File: src/rtl/out_drain.sv
// Purpose: drains a programmed range of outmem rows and streams each row's lanes over valid/ready.
// Latency: start -> first o_valid in 3 cycles; col+2 cycles per row with o_ready held high.
// Backpressure: o_valid holds lane data, row and column stable until o_ready accepts it.
// Optional feature: define OUT_DRAIN_SAT_EN to shift and saturate each lane to signed 16-bit at capture.
module out_drain #(
  parameter int bw       = 8,
  parameter int bw_psum  = 20,
  parameter int col      = 8,
  parameter int shift    = 8
) (
  input  logic                                   clk,
  input  logic                                   reset,
  input  logic                                   start,
  input  logic [3:0]                             base_addr,
  input  logic [4:0]                             num_rows,
  output logic                                   outmem_rd,
  output logic [3:0]                             outmem_add,
  input  logic [(bw_psum+bw+4)*col-1:0]          outmem_q,
  output logic [bw_psum+bw+4-1:0]                o_data,
  output logic                                   o_valid,
  input  logic                                   o_ready,
  output logic [3:0]                             o_row,
  output logic [((col > 1) ? $clog2(col) : 1)-1:0] o_col,
  output logic                                   o_last,
  output logic                                   busy,
  output logic                                   done
);

  localparam int bw_out = bw_psum + bw + 4;
  localparam int CW     = (col > 1) ? $clog2(col) : 1;
  localparam logic [CW-1:0] LAST_COL = CW'(col - 1);

  typedef enum logic [2:0] {
    S_IDLE,
    S_READ,
    S_WAIT,
    S_SEND,
    S_DONE
  } state_t;

  state_t                  state;
  state_t                  state_nxt;
  logic [3:0]              base_q;
  logic [4:0]              nrows_q;
  logic [4:0]              row_cnt;
  logic [4:0]              row_cnt_inc;
  logic [CW-1:0]           col_idx;
  logic [3:0]              add_q;
  logic [3:0]              rd_addr;
  logic [4:0]              nrows_clamped;
  logic [bw_out*col-1:0]   row_buf;
  logic                    last_col;
  logic                    accept;

`ifdef OUT_DRAIN_SAT_EN
  localparam logic signed [bw_out-1:0] SAT_MAX = bw_out'(32767);
  localparam logic signed [bw_out-1:0] SAT_MIN = -bw_out'(32768);

  // Arithmetic shift then clamp to the signed 16-bit range, sign-extended to lane width.
  function automatic logic [bw_out-1:0] lane_xform(input logic [bw_out-1:0] v);
    logic signed [bw_out-1:0] s;
    s = $signed(v) >>> shift;
    if (s > SAT_MAX) begin
      return SAT_MAX;
    end
    if (s < SAT_MIN) begin
      return SAT_MIN;
    end
    return s;
  endfunction
`else
  // Raw lane pass-through; shift only matters when saturation is built in.
  function automatic logic [bw_out-1:0] lane_xform(input logic [bw_out-1:0] v);
    return v;
  endfunction

  logic unused_shift;
  assign unused_shift = (shift != 0);
`endif

  assign rd_addr       = 4'(base_q + row_cnt[3:0]);
  assign row_cnt_inc   = 5'(row_cnt + 5'd1);
  assign nrows_clamped = (num_rows > 5'd16) ? 5'd16 : num_rows;
  assign last_col      = (col_idx == LAST_COL);
  assign accept        = (state == S_SEND) && o_ready;

  // Address bus shows the live read address in READ and otherwise holds the last one driven.
  assign outmem_add = (state == S_READ) ? rd_addr : add_q;
  assign o_data     = row_buf[int'(col_idx)*bw_out +: bw_out];
  assign o_row      = add_q;
  assign o_col      = col_idx;
  assign o_last     = o_valid && last_col && (row_cnt_inc == nrows_q);

  // State register; reset aborts any drain in progress.
  always_ff @(posedge clk) begin
    if (reset) begin
      state <= S_IDLE;
    end else begin
      state <= state_nxt;
    end
  end

  // Next-state and strobe decode.
  always_comb begin
    state_nxt = state;
    outmem_rd = 1'b0;
    o_valid   = 1'b0;
    done      = 1'b0;
    busy      = (state != S_IDLE);
    case (state)
      S_IDLE: begin
        if (start) begin
          state_nxt = (num_rows == 5'd0) ? S_DONE : S_READ;
        end
      end
      S_READ: begin
        outmem_rd = 1'b1;
        state_nxt = S_WAIT;
      end
      S_WAIT: begin
        state_nxt = S_SEND;
      end
      S_SEND: begin
        o_valid = 1'b1;
        if (o_ready && last_col) begin
          state_nxt = (row_cnt_inc == nrows_q) ? S_DONE : S_READ;
        end
      end
      S_DONE: begin
        done      = 1'b1;
        state_nxt = S_IDLE;
      end
      default: begin
        state_nxt = S_IDLE;
      end
    endcase
  end

  // Datapath: latch the request, track row/lane counters, capture the returned row.
  always_ff @(posedge clk) begin
    if (reset) begin
      base_q  <= '0;
      nrows_q <= '0;
      row_cnt <= '0;
      col_idx <= '0;
      add_q   <= '0;
      row_buf <= '0;
    end else begin
      case (state)
        S_IDLE: begin
          if (start) begin
            base_q  <= base_addr;
            nrows_q <= nrows_clamped;
            row_cnt <= '0;
            col_idx <= '0;
          end
        end
        S_READ: begin
          add_q <= rd_addr;
        end
        S_WAIT: begin
          // outmem_q carries the row requested last cycle; it may change afterwards.
          for (int k = 0; k < col; k++) begin
            row_buf[k*bw_out +: bw_out] <= lane_xform(outmem_q[k*bw_out +: bw_out]);
          end
          col_idx <= '0;
        end
        S_SEND: begin
          if (accept) begin
            if (last_col) begin
              col_idx <= '0;
              row_cnt <= row_cnt_inc;
            end else begin
              col_idx <= col_idx + 1'b1;
            end
          end
        end
        default: begin
        end
      endcase
    end
  end

endmodule

File: config.mk
export PLATFORM = asap7
export DESIGN_NAME = out_drain
export DESIGN_NICKNAME = d
export VERILOG_FILES = /design/src/rtl/out_drain.sv
export SDC_FILE = /design/constraint.sdc
export NUM_CORES = 1
export LEC_CHECK = 0
export BUFFER_PORTS_ARGS = -buffer_cell BUFx2_ASAP7_75t_R
export CAP_MARGIN = 0
export CORE_ASPECT_RATIO = 0.75
export CORE_MARGIN = 1.2
export CORE_UTILIZATION = 52
export CORNER = BC
export CTS_BUF_LIST = BUFx8_ASAP7_75t_R
export CTS_CLUSTER_SIZE = 12
export DETAILED_ROUTE_END_ITERATION = 16
export MAX_ROUTING_LAYER = M5
export PLACE_DENSITY = 0.89
export SYNTH_ARGS = -nofsm -noshare
export SYNTH_HDL_FRONTEND = slang
export SYNTH_SLANG_ARGS = --single-unit
export TNS_END_PERCENT = 20
File: constraint.sdc
# times in ps, capacitances in fF
create_clock -name clk -period 220 [get_ports clk]
set_input_delay 33 -clock clk [delete_from_list [all_inputs] [get_ports clk]]
set_output_delay 33 -clock clk [all_outputs]
set_load 2 [all_outputs]
==> summary.md, run 1 <==
| Metric | Value |
|---|---|
| Status | complete, but fails checks |
| Failing checks | setup timing |
| Leak Pwr | 194 nW |
| Worst-margin pin slew | 160 ps |
| DRC marker count from the first detailed-route iteration | 560 |
| Synth Instances | 1571 |
| Seq/Total Area, Yosys | 0.412 |
| Worst VDD drop | 0.00967 V |
| Worst skew pair latency | 65 ps |
| Congestion Overflow GR | 0 |
| Pre-antenna DRT Iters | 4 |
| Minimum clock period | 308 ps |
| Fin. Hold Viols | 0 |
| Final clock skew | 3.57 ps |
| RD Place Congestion | 0.635 |
| Total number of vias | 19400 |
| Ant. Diodes | 0 |
| CP peak stage delay | 38 ps |
| Area of the multi-input gates | 98.6 um2 |
| Synth area leaders | DFFHQNx1 41%, OA211x2 21%, NAND2x1 10% |
| Post-synthesis xor/xnor area fraction | 0.00566 |
| Share of cells above drive strength 1 | 0.594 |
| Most frequent CP cell | FAx1 |
| Largest net degree at the start of global routing | 81 |
| WS Path Type | flop to output pin |
| Global-route wire length before repair | 8970 um |
| Worst setup margin | -88.4 ps |
| Pwr/cell area | 25700 mW/mm2 |
| DP HPWL | 3820 um |
| Chip height | 19.3 um |
| Clock Tree Root | BUFx8 |
| DRT antenna net count | 0 |
| Fillers | 1438 |
| Critical Path RT | 187 ps |
| CTS Buffer Depth | 3 |
| Compound-cell area share of the yosys netlist | 0.331 |
| Simple-Gate Fraction of Synth Area | 0.156 |
| Final period utilization | 1.40 |
| Async set-or-reset flop fraction in the synthesized netlist | 0 |
| # rows | 62 |
| Min-Delay Path Class | input pin to flop |
| Placed instance area | 221 um2 |
| Max Slew Vio Count | 0 |
| Main synth FF type | DFFHQNx1 |
| Area share of fa/ha/maj cells after synthesis | 0.00206 |
| WL/cell | 2.60 um |
| Worst-path cell chain | OR2x2 -> FAx1 -> INVx1 -> FAx1 -> XOR2x2 -> XNOR2x2 -> AND2x2 -> AO21x1 -> BUFx3 |
| Cell accounting for the most synthesized area | DFFHQNx1 |
| Max-slew headroom | 0.501 |
| WL M2 | 1970 um |
| DRC | 0 |
| Die Footprint | 482 um2 |
| Max Clock Freq | 3.24 GHz |
| Top-count cell post-synth | OA211x2 |
| Yosys cell types | 24 |
| Synth Register Bits | 280 |
| Area grow syn2layout | 38.4% |
| Post-synth net total | 1842 |
| CTS tree | done |
| Die Width | 24.9 um |
| # setup viols final | 80 |
| Syn_area_per_cell | 0.126 um2 |
| Clk slew on worst S/H paths | 12 ps |
| Max-Cap Viols | 0 |
| RSZ-0062 raised after global routing | true |
| Area share of the largest cell type after synthesis | 0.412 |
| Gr usage total | 0.189 |
| Top layer in use | M5 |
| Setup TNS | -3183 ps |
| Starting Density | 0.527 |
| Clock sink count | 280 |
| Final Cell Area | 274 um2 |
| YS warnings | 1 |
| Mapped cell area | 198 um2 |
| Arr. time, crit path | 275 ps |
| Vias/cell | 7.69 |
| Vias in the first global route | 17000 |
| CTS Buf Count | 30 |
| Startpoint types | flop |
| Crit. End Element | output pin |
| Main combinational cell family by area after synthesis | compound AO/OA/AOI/OAI gates |
| M4 routed WL | 862 um |
| Slowest CP cell | DFFHQNx1 |
| H-tree depth | 1 |
| Routed length on M3 | 3370 um |
| Crit Path Max Fanout | 2 |
| Core Region | 376 um2 |
| Synth top cells by count | 362 x OA211x2, 280 x DFFHQNx1, 236 x NAND2x1 |
| IO Count | 317 |
| Routed wire length | 6550 um |
| Layout Nets | 2646 |
| Sequential cell area | 81.7 um2 |
| Port Buffers | 316 |
==> state kept, by name, indices dropped and copies added (netlist names) <==
register	cells
row_buf	256
nrows_q	5
row_cnt	5
base_q	4
o_row	4
o_col	3
state	3
==> through the flow <==
step	std cells	setup slack [ps]	utilization	total power, W	hold slack, ps
6_report	2523	-88.4	0.730	0.00707	3.11
5_1_grt	2523	-97.0	0.730	0.00721	-0.506
4_1_cts	2386	-88.8	0.697	0.00686	-14.5
3_5_place_dp	1921	-17.8	0.588	0.00513	50.1
3_3_place_gp	1921	-16.8	0.588	0.00510	49.0
2_1_floorplan	1571	-14.9	-	0.00475	44.1
==> power by group <==
| group | switching, W | leakage (nW) | internal, W |
|---|---|---|---|
| clock | 0.000716 | 6.94 | 0.000910 |
| combinational | 0.00117 | 141 | 0.00141 |
| sequential | 0.000251 | 45.9 | 0.00261 |
| total | 0.00213 | 194 | 0.00493 |
==> final timing paths <==
check                      from       endpoint  slack (ps)  cells past startpoint
setup / recovery     row_cnt[0]  outmem_add[3]         -88                      9
hold / removal    outmem_q[120]   row_buf[120]           3                      3
setup reg to reg       state[2]    row_buf[26]         -20                      5
hold reg to reg      row_cnt[3]     row_cnt[3]          51                      1
==> timing repair <==
| item | in CTS | in global routing |
|---|---|---|
| gates cloned | 6 | 9 |
| resized for setup | 61 | 50 |
| hold buffers | 398 | 128 |
| hold endpoints to repair | 272 | 67 |
| endpoints found under the setup margin | 41 | 53 |
| setup buffers | 6 | 0 |
| pin swaps | 18 | 27 |
==> kinds of logic (layout without fill, tap and decap cells) <==
logic type / count (synthesis) / after routing
AO/OA/AOI/OAI: 618 / 618
XOR/XNOR: 7 / 7
flip-flops: 280 / 280
adder cells (fa/ha/maj): 2 / 2
buffers and inverters: 313 / 1141
AND/OR/NAND/NOR: 351 / 351
==> cells in the final DEF (no fill, tap or decap), types with 31 or more instances in the layout <==
master	count
OA21x2	41
OR3x1	38
BUFx8	44
BUFx3	56
INVx1	160
NOR2x1	37
AO21x1	205
BUFx2	813
OA211x2	362
BUFx6f	31
DFFHQNx1	276
NAND2x1	227
==> critical path: cells and delay by family (launching register included) <==
family	cells	cell delay (ps)
xor+xnor	2	54
flops	1	38
simple gates	2	36
fa+ha+maj	2	36
buf+inv	2	28
compound gates	1	18
==> routing by layer <==
metal	up-vias	track usage
M1	7080	-
M6	0	-
M4	353	0.0492
M2	10100	0.304
M5	0	0.0384
M3	1916	0.312
M7	-	-
==> area by class of cell <==
cell class	instances	area share
multi-input cells	978	0.359
clock inverters	12	0.00207
clock buffers	44	0.0281
inverters	155	0.0250
flip-flops and latches	280	0.298
well taps	124	0.0132
repair buffers	930	0.275
No activity file was read; power rests on OpenSTA's default activity.
==> run 2: changes to the inputs <==
BUFFER_PORTS_ARGS = default   (was -buffer_cell BUFx2_ASAP7_75t_R)
CORE_UTILIZATION = 62   (was 52)
DONT_BUFFER_PORTS = 1   (was default)
TNS_END_PERCENT = default   (was 20)
clock period = 326 ps   (was 220 ps; I/O delays follow)
==> run 2 against run 1 <==
Against the previous run: the run now ends clean; count of clock-buffer cells in the layout is 2 lower; clock power is 35% lower; largest power group unchanged; global-route usage is 0.59 points higher; routed wire length is 16% lower; combinational power is 42% lower; sequential cell count stayed put; worst hold slack worse by 0.49 ps; utilization is 0.70 points lower; total power is 37% lower; via count is 16% lower; sequential share of layout area is 6.6 points higher.
==> summary.md, run 2 (synthesis gave the netlist of run 1 again) <==
| Metric | Value |
|---|---|
| Status | finished clean |
| WL M2 | 1720 um |
| Vias/cell | 8.40 |
| DP HPWL | 3460 um |
| Ant. Diodes | 0 |
| Max reg flops | 256 |
| Pwr/cell area | 19900 mW/mm2 |
| Clk slew on worst S/H paths | 14 ps |
| DRT antenna net count | 0 |
| Routed length on M3 | 2660 um |
| Global-route wire length before repair | 8010 um |
| Clock sink count | 280 |
| Vias in the first global route | 14500 |
| Core Region | 311 um2 |
| Max-slew headroom | 0.241 |
| Final core utilization | 0.723 |
| Final clock skew | 2.75 ps |
| # rows | 56 |
| Arr. time, crit path | 274 ps |
| Startpoint types | flop |
| Fin. Hold Viols | 0 |
| Layout Nets | 2067 |
| Pre-antenna DRT Iters | 4 |
| CP peak stage delay | 56 ps |
| NetSw | 0.00135 W |
| Max-Cap Viols | 0 |
| Gr usage total | 0.195 |
| Max Slew Vio Count | 0 |
| Buf/Inv on CP | 1 |
| H-tree depth | 1 |
| CTS Buffer Depth | 3 |
| Max Clock Freq | 3.10 GHz |
| Worst setup margin | 3.03 ps |
| Die Width | 23.0 um |
| Worst reg-to-reg setup slack | 49 ps |
| Pre-CTS WS | 55.6 ps |
| Min-Delay Path Class | input pin to flop |
| Reg with most FFs | row_buf |
| Worst-path cell chain | FAx1 -> INVx1 -> FAx1 -> XOR2x2 -> XNOR2x2 -> AND2x2 -> AO21x2 |
| Slowest CP cell | DFFHQNx2 |
| DRC | 0 |
| Net Sw Frac | 0.302 |
| Area grow syn2layout | 13.4% |
| Seq pwr share | 0.431 |
| M4 routed WL | 792 um |
| Clk pwr share | 0.238 |
| Placed instance area | 194 um2 |
| Chip height | 17.9 um |
| Final period utilization | 0.991 |
| CTS Buf Count | 30 |
| Share of cells above drive strength 1 | 0.457 |
| WS Path Type | flop to output pin |
| WL/cell | 2.85 um |
| Critical Path RT | 277 ps |
| Worst skew pair latency | 65 ps |
| Most frequent CP cell | FAx1 |
| Biggest regs | row_buf: 256 flops, nrows_q: 5 flops, row_cnt: 5 flops |
| Final Cell Area | 225 um2 |
| Worst VDD drop | 0.00938 V |
| Clock Tree Root | BUFx8 |
| IO Count | 317 |
| Leak Pwr | 150 nW |
| Commonest non-fill, non-tap cell in the layout | OA211x2 |
| Worst-margin pin slew | 243 ps |
| Congestion Overflow GR | 0 |
| Starting Density | 0.637 |
| Critical path's top delay family | flip-flops |
| Routed wire length | 5510 um |
| Most frequent cells in the layout | 362 x OA211x2, 310 x BUFx2, 277 x DFFHQNx1 |
| Crit Path Max Fanout | 8 |
| DRC marker count from the first detailed-route iteration | 601 |
| Internal power | 0.00313 W |
| Port Buffers | 0 |
| Total number of vias | 16200 |
| Die Footprint | 412 um2 |
| CTS tree | done |
| # setup viols final | 0 |
| Minimum clock period | 323 ps |
| Top layer in use | M5 |
| Largest net degree at the start of global routing | 117 |
| RD Place Congestion | 0.637 |
| Crit. End Element | output pin |
| Comb power frac | 0.332 |
-- run 2: cell count changes in the layout (fill, tap and decap cells not counted), moves of 9 or more --
cell / delta
BUFx2: -503
BUFx3: -28
BUFx12f: -19
BUFx6f: -18
NAND2x1: +9
NAND2x2: -9
-- run 2: power groups by stage --
stage | Combinational, W | Sequential [W] | Clock [W]
after detailed placement | 0.00134 | 0.00196 | 0
after CTS | 0.00143 | 0.00192 | 0.00106
after floorplan | 0.00126 | 0.00194 | 0
final | 0.00149 | 0.00193 | 0.00106
after global routing | 0.00154 | 0.00194 | 0.00110
after global placement | 0.00133 | 0.00196 | 0
-- run 2: repair_timing --
item,in CTS,in global routing
hold buffers,270,40
endpoints found under the setup margin,1,26
setup buffers,1,2
hold endpoints to repair,273,40
pin swaps,0,3
gates resized for setup,1,2
-- run 2: path summary, 6_finish.rpt --
kind | depth (start not counted) | end | startpoint
setup / recovery | 7 | outmem_add[3] | row_cnt[1]
hold reg to reg | 1 | row_cnt[3] | row_cnt[3]
setup reg to reg | 5 | row_buf[128] | state[0]
hold / removal | 2 | row_buf[154] | outmem_q[154]
-- run 2: through the flow --
stage	setup TNS [ps]	hold slack (ps)	cells	power (W)
final	0	2.62	1931	0.00448
after global routing	-5.52	-0.0656	1931	0.00458
after CTS	0	0.0199	1889	0.00441
after detailed placement	0	45.0	1563	0.00331
after global placement	0	44.9	1563	0.00329
after floorplan	0	46.8	1571	0.00321
-- run 2: final cells by class --
cell class                 count  area [um2]
multi-input combinational    978        98.1
fill                        1278        86.3
sequential                   280        81.7
timing repair buffer         351        26.9
clock buffer                  42        7.35
inverter                     155        6.84
tap                          112        3.27
clock inverter                13       0.656
-- run 2: worst reg2reg max path, delay by kind of cell (launching register included) --
kind                   cells  stage delay [ps]
buffers and inverters      3              105
and+or+nand+nor            1               54
DFF                        1               58
AOI/OAI and AO/OA          1               59
-- run 2: per-layer routing --
metal,GRT usage,up-vias
M1,-,5921
M2,0.329,8434
M3,0.299,1571
M4,0.0525,297
M5,0.0512,0
M6,-,0
M7,-,-
==> run 3: changes to the inputs <==
MAX_ROUTING_LAYER = default   (was M5)
clock period = 403 ps   (was 326 ps; I/O delays follow)
==> run 3 against run 2 <==
Against the previous run: cell count down 15%; critical path depth down 1; worst hold slack worse by 0.28 ps; clock skew up 2.1 ps; via count down 11%; setup slack better by 43 ps; register-to-register slack better by 48 ps.
==> summary.md, run 3 (synthesis gave the netlist of run 1 again) <==
| Metric | Value |
|---|---|
| Critical Path RT | 343 ps |
| Slowest CP cell | DFFHQNx3 |
| CTS Buffer Depth | 3 |
| Largest net degree at the start of global routing | 102 |
| Worst Hold Path Cells | 1 |
| Core Region | 311 um2 |
| Worst-path cell chain | BUFx6f -> BUFx3 -> NAND2x1 -> OA211x2 -> AO21x1 -> OA21x2 |
| Port Buffers | 0 |
| Worst skew pair latency | 65 ps |
| Die Width | 23.0 um |
| Worst-margin pin slew | 254 ps |
| Reg with most FFs | row_buf |
| Max reg flops | 256 |
| Pre-antenna DRT Iters | 6 |
| Min-Delay Path Class | input pin to flop |
| CTS tree | done |
| Non-Filler Instances | 1644 |
| Crit Path Max Fanout | 28 |
| # rows | 56 |
| Area of the multi-input gates | 98.1 um2 |
| Top layer in use | M5 |
| CP peak stage delay | 76 ps |
| Gr usage total | 0.138 |
| Status | finished clean |
| WL/cell | 3.02 um |
| # setup viols final | 0 |
| Global-route wire length before repair | 7300 um |
| Commonest non-fill, non-tap cell in the layout | OA211x2 |
| Fillers | 1477 |
| Cell count of the worst reg-to-reg path | 5 |
| Dpl cells | 1559 |
| Crit. End Element | output pin |
| Leak Pwr | 135 nW |
| Total number of vias | 14500 |
| Final period utilization | 0.885 |
| Layout Nets | 1790 |
| Post-cts repair resize count | 0 |
| Die Footprint | 412 um2 |
| WS Path Type | flop to output pin |
| Hold Path End | row_buf[240] |
| Chip height | 17.9 um |
| Reg2reg end | row_buf[6] |
| Max-slew headroom | 0.206 |
| Ant. Diodes | 0 |
| Max-Cap Viols | 0 |
| Worst setup margin | 46.2 ps |
| Final Cell Area | 203 um2 |
| Share of cells above drive strength 1 | 0.353 |
| Worst reg2reg startpoint | state[0] |
| DRT antenna net count | 0 |
| Vias/cell | 8.79 |
| Biggest regs | row_buf: 256 flops, nrows_q: 5 flops, row_cnt: 5 flops |
| CTS Buf Count | 30 |
| Vias in the first global route | 12700 |
| Most frequent cells in the layout | 362 x OA211x2, 279 x DFFHQNx1, 236 x NAND2x1 |
| Minimum clock period | 357 ps |
| Clock sink count | 280 |
| Max Slew Vio Count | 0 |
| Routed wire length | 4960 um |
| Critical path's top delay family | flip-flops |
| Area grow syn2layout | 2.27% |
| Placed instance area | 193 um2 |
| Worst VDD drop | 0.00582 V |
| DP HPWL | 3500 um |
| Hold Path Origin | outmem_q[240] |
| Clk slew on worst S/H paths | 13 ps |
| Pwr/cell area | 16900 mW/mm2 |
| Arr. time, crit path | 296 ps |
| Congestion Overflow GR | 0 |
| Final clock skew | 4.89 ps |
| Clock Tree Root | BUFx8 |
| Buf/Inv on CP | 2 |
| Hold WS | 2.34 ps |
| Pre-CTS WS | 122 ps |
| M4 routed WL | 789 um |
| Setup TNS | 0 ps |
| DRC marker count from the first detailed-route iteration | 540 |
| WL M2 | 1590 um |
| Routed length on M3 | 2190 um |
| Launch point of the worst path | o_col[1] |
| H-tree depth | 1 |
| Sequential cell area | 81.7 um2 |
| Startpoint types | flop |
| IO Count | 317 |
| RD Place Congestion | 0.578 |
| DRC | 0 |
| Max Clock Freq | 2.80 GHz |
| Worst reg-to-reg setup slack | 96 ps |
| Starting Density | 0.637 |
| RSZ-0062 raised after global routing | false |
| Fin. Hold Viols | 0 |
[run 3: cell count changes in the layout (fill, tap and decap cells not counted), sizes merged]
cell / delta
INV: -2
BUF: -285
[run 3: layout make-up]
class / count / area share
clock inverters: 11 / 0.00237
multi-input cells: 978 / 0.484
repair buffers: 74 / 0.0319
clock buffers: 34 / 0.0293
well taps: 112 / 0.0161
flip-flops and latches: 280 / 0.403
inverters: 155 / 0.0337
[run 3: metrics by stage]
stage          power (W)  utilization
3_5_place_dp     0.00268        0.622
5_1_grt          0.00351        0.652
3_3_place_gp     0.00266        0.622
6_report         0.00342        0.652
2_1_floorplan    0.00259            -
4_1_cts          0.00340        0.643
[run 3: timing repair]
item,4_1_cts,5_1_grt
hold buffers,1,39
hold endpoints to repair,7,39
setup buffers,0,0
[run 3: worst max-delay path by stage]
stage | end | depth (start not counted)
2_1_floorplan | outmem_add[3] | 9
3_3_place_gp | outmem_add[3] | 8
3_5_place_dp | outmem_add[3] | 8
4_1_cts | outmem_add[3] | 8
5_1_grt | o_data[26] | 6
6_report | o_data[26] | 6
[run 3: metal layers]
metal  up-vias  track usage
M7           -            0
M6           0            0
M5           0       0.0616
M4         308       0.0725
M3        1229        0.255
M2        7556        0.295
M1        5357            -
[run 3: power by group]
group	switching (W)	internal [W]	total [W]
Sequential	0.000130	0.00143	0.00156
Clock	0.000360	0.000386	0.000746
Combinational	0.000541	0.000577	0.00112
